### src/rtl/resource_arbiter_if.sv
`default_nettype none
// ============================================================================
// resource_arbiter_if
//   Request/grant/data bundle between the pipeline requesters and the arbiter.
//   Revision: 1.0
// ============================================================================
interface resource_arbiter_if #(
  parameter int NUM_REQ = 4,
  parameter int DATA_W  = 32
);
  localparam int c_id_w = (NUM_REQ > 1) ? $clog2(NUM_REQ) : 1;

  logic [NUM_REQ-1:0]        req;
  logic [NUM_REQ*DATA_W-1:0] req_data;
  logic                      flush;
  logic [NUM_REQ-1:0]        grant;
  logic                      grant_valid;
  logic [c_id_w-1:0]         grant_id;
  logic [DATA_W-1:0]         resource_data;
  logic                      resource_valid;

  modport master (
    output req, req_data, flush,
    input  grant, grant_valid, grant_id, resource_data, resource_valid
  );

  modport slave (
    input  req, req_data, flush,
    output grant, grant_valid, grant_id, resource_data, resource_valid
  );
endinterface
`default_nettype wire

### src/rtl/resource_arbiter.sv
`default_nettype none
// ============================================================================
// resource_arbiter
//   Round-robin arbiter with bounded tenure and owner data steering.
//   Revision: 1.0
// ============================================================================
module resource_arbiter #(
  parameter int NUM_REQ  = 4,
  parameter int DATA_W   = 32,
  parameter int MAX_HOLD = 8
) (
  input  wire logic          clk,
  input  wire logic          reset,
  resource_arbiter_if.slave  arb
);
  localparam int            c_id_w     = (NUM_REQ > 1) ? $clog2(NUM_REQ) : 1;
  localparam logic [7:0]    c_max_hold = 8'(MAX_HOLD);

  typedef enum logic [0:0] {
    S_IDLE  = 1'b0,
    S_OWNED = 1'b1
  } state_t;

  state_t               r_state;
  logic [NUM_REQ-1:0]   r_grant;
  logic [c_id_w-1:0]    r_grant_id;
  logic [c_id_w-1:0]    r_last_id;
  logic [7:0]           r_hold_cnt;

  state_t               w_state_nxt;
  logic [NUM_REQ-1:0]   w_grant_nxt;
  logic [c_id_w-1:0]    w_grant_id_nxt;
  logic [c_id_w-1:0]    w_last_id_nxt;
  logic [7:0]           w_hold_cnt_nxt;

  logic [NUM_REQ-1:0]   w_scan_req;
  logic [2*NUM_REQ-1:0] w_scan_dbl;
  logic [c_id_w:0]      w_shamt;
  logic [NUM_REQ-1:0]   w_rot;
  logic                 w_pick_found;
  logic [c_id_w-1:0]    w_pick_id;
  logic [NUM_REQ-1:0]   w_pick_onehot;
  logic                 w_owner_req;
  logic [7:0]           w_hold_inc;
  logic [DATA_W-1:0]    w_res_data;

  // While owned, the owner is masked out so a pick is always a different requester.
  assign w_scan_req    = (r_state == S_OWNED) ? (arb.req & ~r_grant) : arb.req;
  assign w_scan_dbl    = {w_scan_req, w_scan_req};
  assign w_shamt       = {1'b0, r_last_id} + (c_id_w+1)'(1);
  assign w_rot         = NUM_REQ'(w_scan_dbl >> w_shamt);
  assign w_pick_onehot = {{(NUM_REQ-1){1'b0}}, 1'b1} << w_pick_id;
  assign w_owner_req   = |(arb.req & r_grant);
  assign w_hold_inc    = (r_hold_cnt >= c_max_hold) ? c_max_hold : r_hold_cnt + 8'd1;

  // w_rot bit k corresponds to requester (last_id + 1 + k) mod NUM_REQ.
  always_comb begin
    int v_off;
    int v_sum;
    w_pick_found = 1'b0;
    v_off        = 0;
    for (int k = NUM_REQ - 1; k >= 0; k--) begin
      if (w_rot[k]) begin
        w_pick_found = 1'b1;
        v_off        = k;
      end
    end
    v_sum = int'(r_last_id) + 1 + v_off;
    if (v_sum >= NUM_REQ) begin
      v_sum = v_sum - NUM_REQ;
    end
    w_pick_id = c_id_w'(v_sum);
  end

  always_comb begin
    logic v_take;
    logic v_drop;
    w_state_nxt    = r_state;
    w_grant_nxt    = r_grant;
    w_grant_id_nxt = r_grant_id;
    w_last_id_nxt  = r_last_id;
    w_hold_cnt_nxt = r_hold_cnt;
    v_take         = 1'b0;
    v_drop         = 1'b0;

    case (r_state)
      S_OWNED: begin
        if (arb.flush) begin
          v_drop = 1'b1;
        end else if (!w_owner_req) begin
          v_take = w_pick_found;
          v_drop = !w_pick_found;
        end else if ((r_hold_cnt >= c_max_hold) && w_pick_found) begin
          v_take = 1'b1;
        end else begin
          w_hold_cnt_nxt = w_hold_inc;
        end
      end
      default: begin
        v_take = w_pick_found;
      end
    endcase

    if (v_take) begin
      w_state_nxt    = S_OWNED;
      w_grant_nxt    = w_pick_onehot;
      w_grant_id_nxt = w_pick_id;
      w_last_id_nxt  = w_pick_id;
      w_hold_cnt_nxt = 8'd1;
    end else if (v_drop) begin
      w_state_nxt    = S_IDLE;
      w_grant_nxt    = '0;
      w_grant_id_nxt = '0;
      w_hold_cnt_nxt = 8'd0;
    end
  end

  always_ff @(posedge clk) begin
    if (reset) begin
      r_state    <= S_IDLE;
      r_grant    <= '0;
      r_grant_id <= '0;
      r_last_id  <= c_id_w'(NUM_REQ - 1);
      r_hold_cnt <= 8'd0;
    end else begin
      r_state    <= w_state_nxt;
      r_grant    <= w_grant_nxt;
      r_grant_id <= w_grant_id_nxt;
      r_last_id  <= w_last_id_nxt;
      r_hold_cnt <= w_hold_cnt_nxt;
    end
  end

  // One-hot grant steers the owner's slice; all-zero grant yields zero data.
  always_comb begin
    w_res_data = '0;
    for (int i = 0; i < NUM_REQ; i++) begin
      if (r_grant[i]) begin
        w_res_data = arb.req_data[i*DATA_W +: DATA_W];
      end
    end
  end

  assign arb.grant          = r_grant;
  assign arb.grant_valid    = |r_grant;
  assign arb.grant_id       = r_grant_id;
  assign arb.resource_data  = w_res_data;
  assign arb.resource_valid = |(r_grant & arb.req);

endmodule
`default_nettype wire
### src/flat_wrapper.sv
// flat-port wrapper written by rule: the top's interface ports become plain ports
module resource_arbiter_flat 
#(
  parameter int NUM_REQ  = 4,
  parameter int DATA_W   = 32,
  parameter int MAX_HOLD = 8
)
  (clk, reset, arb_req, arb_req_data, arb_flush, arb_grant, arb_grant_valid, arb_grant_id, arb_resource_data, arb_resource_valid);
  resource_arbiter_if #(.NUM_REQ(NUM_REQ), .DATA_W(DATA_W)) arb_i ();
  input  wire logic clk;
  input  wire logic reset;
  input wire logic [$bits(arb_i.req)-1:0] arb_req;
  input wire logic [$bits(arb_i.req_data)-1:0] arb_req_data;
  input wire logic [$bits(arb_i.flush)-1:0] arb_flush;
  output wire logic [$bits(arb_i.grant)-1:0] arb_grant;
  output wire logic [$bits(arb_i.grant_valid)-1:0] arb_grant_valid;
  output wire logic [$bits(arb_i.grant_id)-1:0] arb_grant_id;
  output wire logic [$bits(arb_i.resource_data)-1:0] arb_resource_data;
  output wire logic [$bits(arb_i.resource_valid)-1:0] arb_resource_valid;
  assign arb_i.req = arb_req;
  assign arb_i.req_data = arb_req_data;
  assign arb_i.flush = arb_flush;
  assign arb_grant = arb_i.grant;
  assign arb_grant_valid = arb_i.grant_valid;
  assign arb_grant_id = arb_i.grant_id;
  assign arb_resource_data = arb_i.resource_data;
  assign arb_resource_valid = arb_i.resource_valid;
  resource_arbiter #(.NUM_REQ(NUM_REQ), .DATA_W(DATA_W), .MAX_HOLD(MAX_HOLD)) u_core (.clk(clk), .reset(reset), .arb(arb_i));
endmodule
### config.mk
export PLATFORM = ihp-sg13g2
export DESIGN_NAME = resource_arbiter_flat
export DESIGN_NICKNAME = d
export VERILOG_FILES = /design/src/rtl/resource_arbiter_if.sv /design/src/rtl/resource_arbiter.sv /design/src/flat_wrapper.sv
export SDC_FILE = /design/constraint.sdc
export NUM_CORES = 1
export LEC_CHECK = 0
export BUFFER_PORTS_ARGS = -buffer_cell sg13g2_buf_2
export CAP_MARGIN = 30
export CORE_UTILIZATION = 45
export CTS_CLUSTER_SIZE = 5
export DETAILED_ROUTE_END_ITERATION = 10
export PLACE_DENSITY = 0.91
export SYNTH_ARGS = -nofsm -noshare
export SYNTH_HDL_FRONTEND = slang
export SYNTH_SLANG_ARGS = --single-unit
### constraint.sdc
create_clock -name clk -period 2.8 [get_ports clk]
set_input_delay 0.28 -clock clk [delete_from_list [all_inputs] [get_ports clk]]
set_output_delay 0.28 -clock clk [all_outputs]
set_load 0.02 [all_outputs]
==> reports/qor.yml <==
routing:
  routed-wl-metal3_mm: 5.80
  wl_per_cell_um: 27.2
  wl_metal4_um: 604
  vias_per_cell: 5.88
  drt-total-wl_mm: 12.8
  via_count: 2770
  drc_errors: 0
  first_iter_violations: 168
  wl_metal2_mm: 6.39
  drt_pre_antenna_iters: 4
  antenna_left: 0
final_layout:
  antennaDiodeCount: 0
  fin_util_pct: 72.9
  drive_above_1_share_pct: 38.4
  fillers: 374
  nets: 607
  ff_latch_area_um2: 637
  area_delta_synth_final_pct: 51.7
  multi_input_comb_area_um2: 2260
  finalInstanceArea_um2: 4860
  fin_cells: 471
cts:
  cts.sinks: 13
  cts_setup_buffers: 0
  clockBufferDepth: 2
  numCtsBuffers: 3
  cts_tree: "done"
  root_buffer: "buf_4"
  cts_resized: 0
  clk_pin_slew_worst_paths_ns: 0.05
  ctsHtreeMaxLevel: 1
  clock_latency_ns: 0.17
  ctsHoldBuffers: 0
place:
  io_buffers: 174
  post-dp-hpwl_mm: 11.4
  place.gp.congestion: 0.513
  dp_cells: 467
  placed_cell_area_um2: 4810
  post-place-ws_ns: 1.03
pwr:
  ir_drop_uv: 6510
  power.density_nw_per_um2: 282
  leakagePower_nw: 140
  power.total_mw: 1.37
floorplan:
  die_area_um2: 14300
  row_count: 21
  start_util_pct: 48.1
  die_h_um: 119
  io-pin-count: 175
  fp.coreArea_um2: 6670
  chipWidth_um: 119
  tapcell.inserted: 0
timing:
  drv_slew: 0
  setup_tns_ns: 0
  relSlewSlack_pct: 83.1
  worst_pin_slew_ns: 0.423
  final_hold_viol_count: 0
  period_share_pct: 64.6
  finalClockSkew_ns: 0.00130
  rsz0062_at_grt: "no"
  finalWorstPathRequiredPeriod_ns: 1.81
  drv_fanout: 0
  holdWs_ns: 0.272
  fin_ws_ns: 0.992
  setup_violations: 0
  fmax_mhz: 553
outcome:
  status: "finished clean"
worst_setup_path:
  worstSetupPathType: "register to output port"
  reg2reg_slack_ns: 1.00
  cp_top_family: "buffers and inverters"
  path_cells: "nor2b_1, buf_1, buf_1, a22oi_1, a21oi_1, buf_2"
  critPathBufInv: 3
  crit_required_ns: 2.52
  cp_slowest_cell: "nor2b_1"
  cpPeakStageDelay_ns: 0.35
  crit_path_end_kind: "output port"
  startpoint_type: "register"
  cp.arrival_ns: 1.53
  crit_top_cell: "buf_1"
  crit_fanout: 8
global_routing:
  grt_usage_pct: 11.4
  grt_pass1_wl_mm: 18.3
  antenna_found_initial: 0
  grt-ovfl-total: 0
  grt_pass1_vias: 2487
  grt_max_degree: 9
synthesis:
  yosysWarnings: 1
  yosysUniqueCellTypes: 27
  yosysSeqAreaShare_pct: 19.9
  ys.flop_type: "dfrbpq_1"
  avgSynthCellArea_um2: 11.5
  synth_seq_cells: 13
  netlist_area_um2: 3210
  syn_inst: 278
worst_hold_path:
  hp-class: "input port to register"
flow_run:
  max_cap_violations: 0
==> flip-flops by register name, indices dropped and copies added, names as in the netlist <==
register,flops
u_core.r_last_id,2
u_core.r_state,1
u_core.r_hold_cnt,4
u_core.arb.grant_id,2
u_core.arb.grant,4
==> routing by layer <==
| layer | share of wire (%) | GRT usage (%) | vias up |
|---|---|---|---|
| Metal5 | 0 | 0 | - |
| Metal2 | 50 | 29.9 | 1264 |
| Metal3 | 45 | 17.1 | 114 |
| Metal4 | 4.7 | 0 | 0 |
| Metal1 | - | - | 1392 |
==> synthesized netlist by cell type (all sizes together) (4+ instances only) <==
master  number  area [um^2]
nand2b      42          381
buf         25          261
nand2       18          131
a22oi       41          445
a21oi       40          363
or2          4         39.9
o21ai       45          408
nor2b        7         63.5
mux2         8          147
dfrbpq      13          637
a221oi       4         58.1
nor2        12         87.1
inv          7         39.9
==> worst reg2reg max path, stage delays in order (launching register included) <==
cell and delay (ns):
dfrbpq_1 0.25, buf_1 0.19, mux2_2 0.15, a22oi_1 0.14, or4_1 0.34, a221oi_1 0.39
inv_2 0.12, o21ai_1 0.10
==> worst paths after layout <==
check                                              to  cells past startpoint                                 from
setup / recovery                 arb_resource_data[8]                      6     u_core.arb.grant[0]$_SDFFE_PP0P_
hold / removal      u_core.r_hold_cnt[0]$_SDFFE_PP0P_                      2                                reset
setup reg to reg  u_core.arb.grant_id[0]$_SDFFE_PP0P_                      7     u_core.arb.grant[3]$_SDFFE_PP0P_
hold reg to reg   u_core.arb.grant_id[1]$_SDFFE_PP0P_                      2  u_core.arb.grant_id[1]$_SDFFE_PP0P_
==> cell type report <==
type	instances	share of cell area, %
inverters	7	0.821
multi-input cells	232	46.5
clock buffers	3	0.896
repair buffers	202	36.6
clock inverters	1	0.112
tie cells	13	1.94
flip-flops and latches	13	13.1
==> logic make-up after synthesis <==
| group | after synthesis | share of synthesized area, % |
|---|---|---|
| compound gates | 132 | 40.5 |
| simple gates | 92 | 25.4 |
| buf+inv | 32 | 9.40 |
| flops | 13 | 19.9 |
| mux | 8 | 4.59 |
| other cells | 1 | 0.226 |
==> placed cells by master (no fill, tap or decap), types with 12 or more instances in the layout <==
cell type / count
a21oi_1: 40
a22oi_1: 41
buf_1: 28
buf_2: 174
dfrbpq_1: 13
nand2_1: 18
nand2b_1: 42
nor2_1: 12
o21ai_1: 45
tiehi: 13
==> power by group <==
group	internal (mW)	switching [mW]
sequential	0.304	0.0314
clock	0.0406	0.0382
combinational	0.397	0.561
No activity file was read; power rests on OpenSTA's default activity.
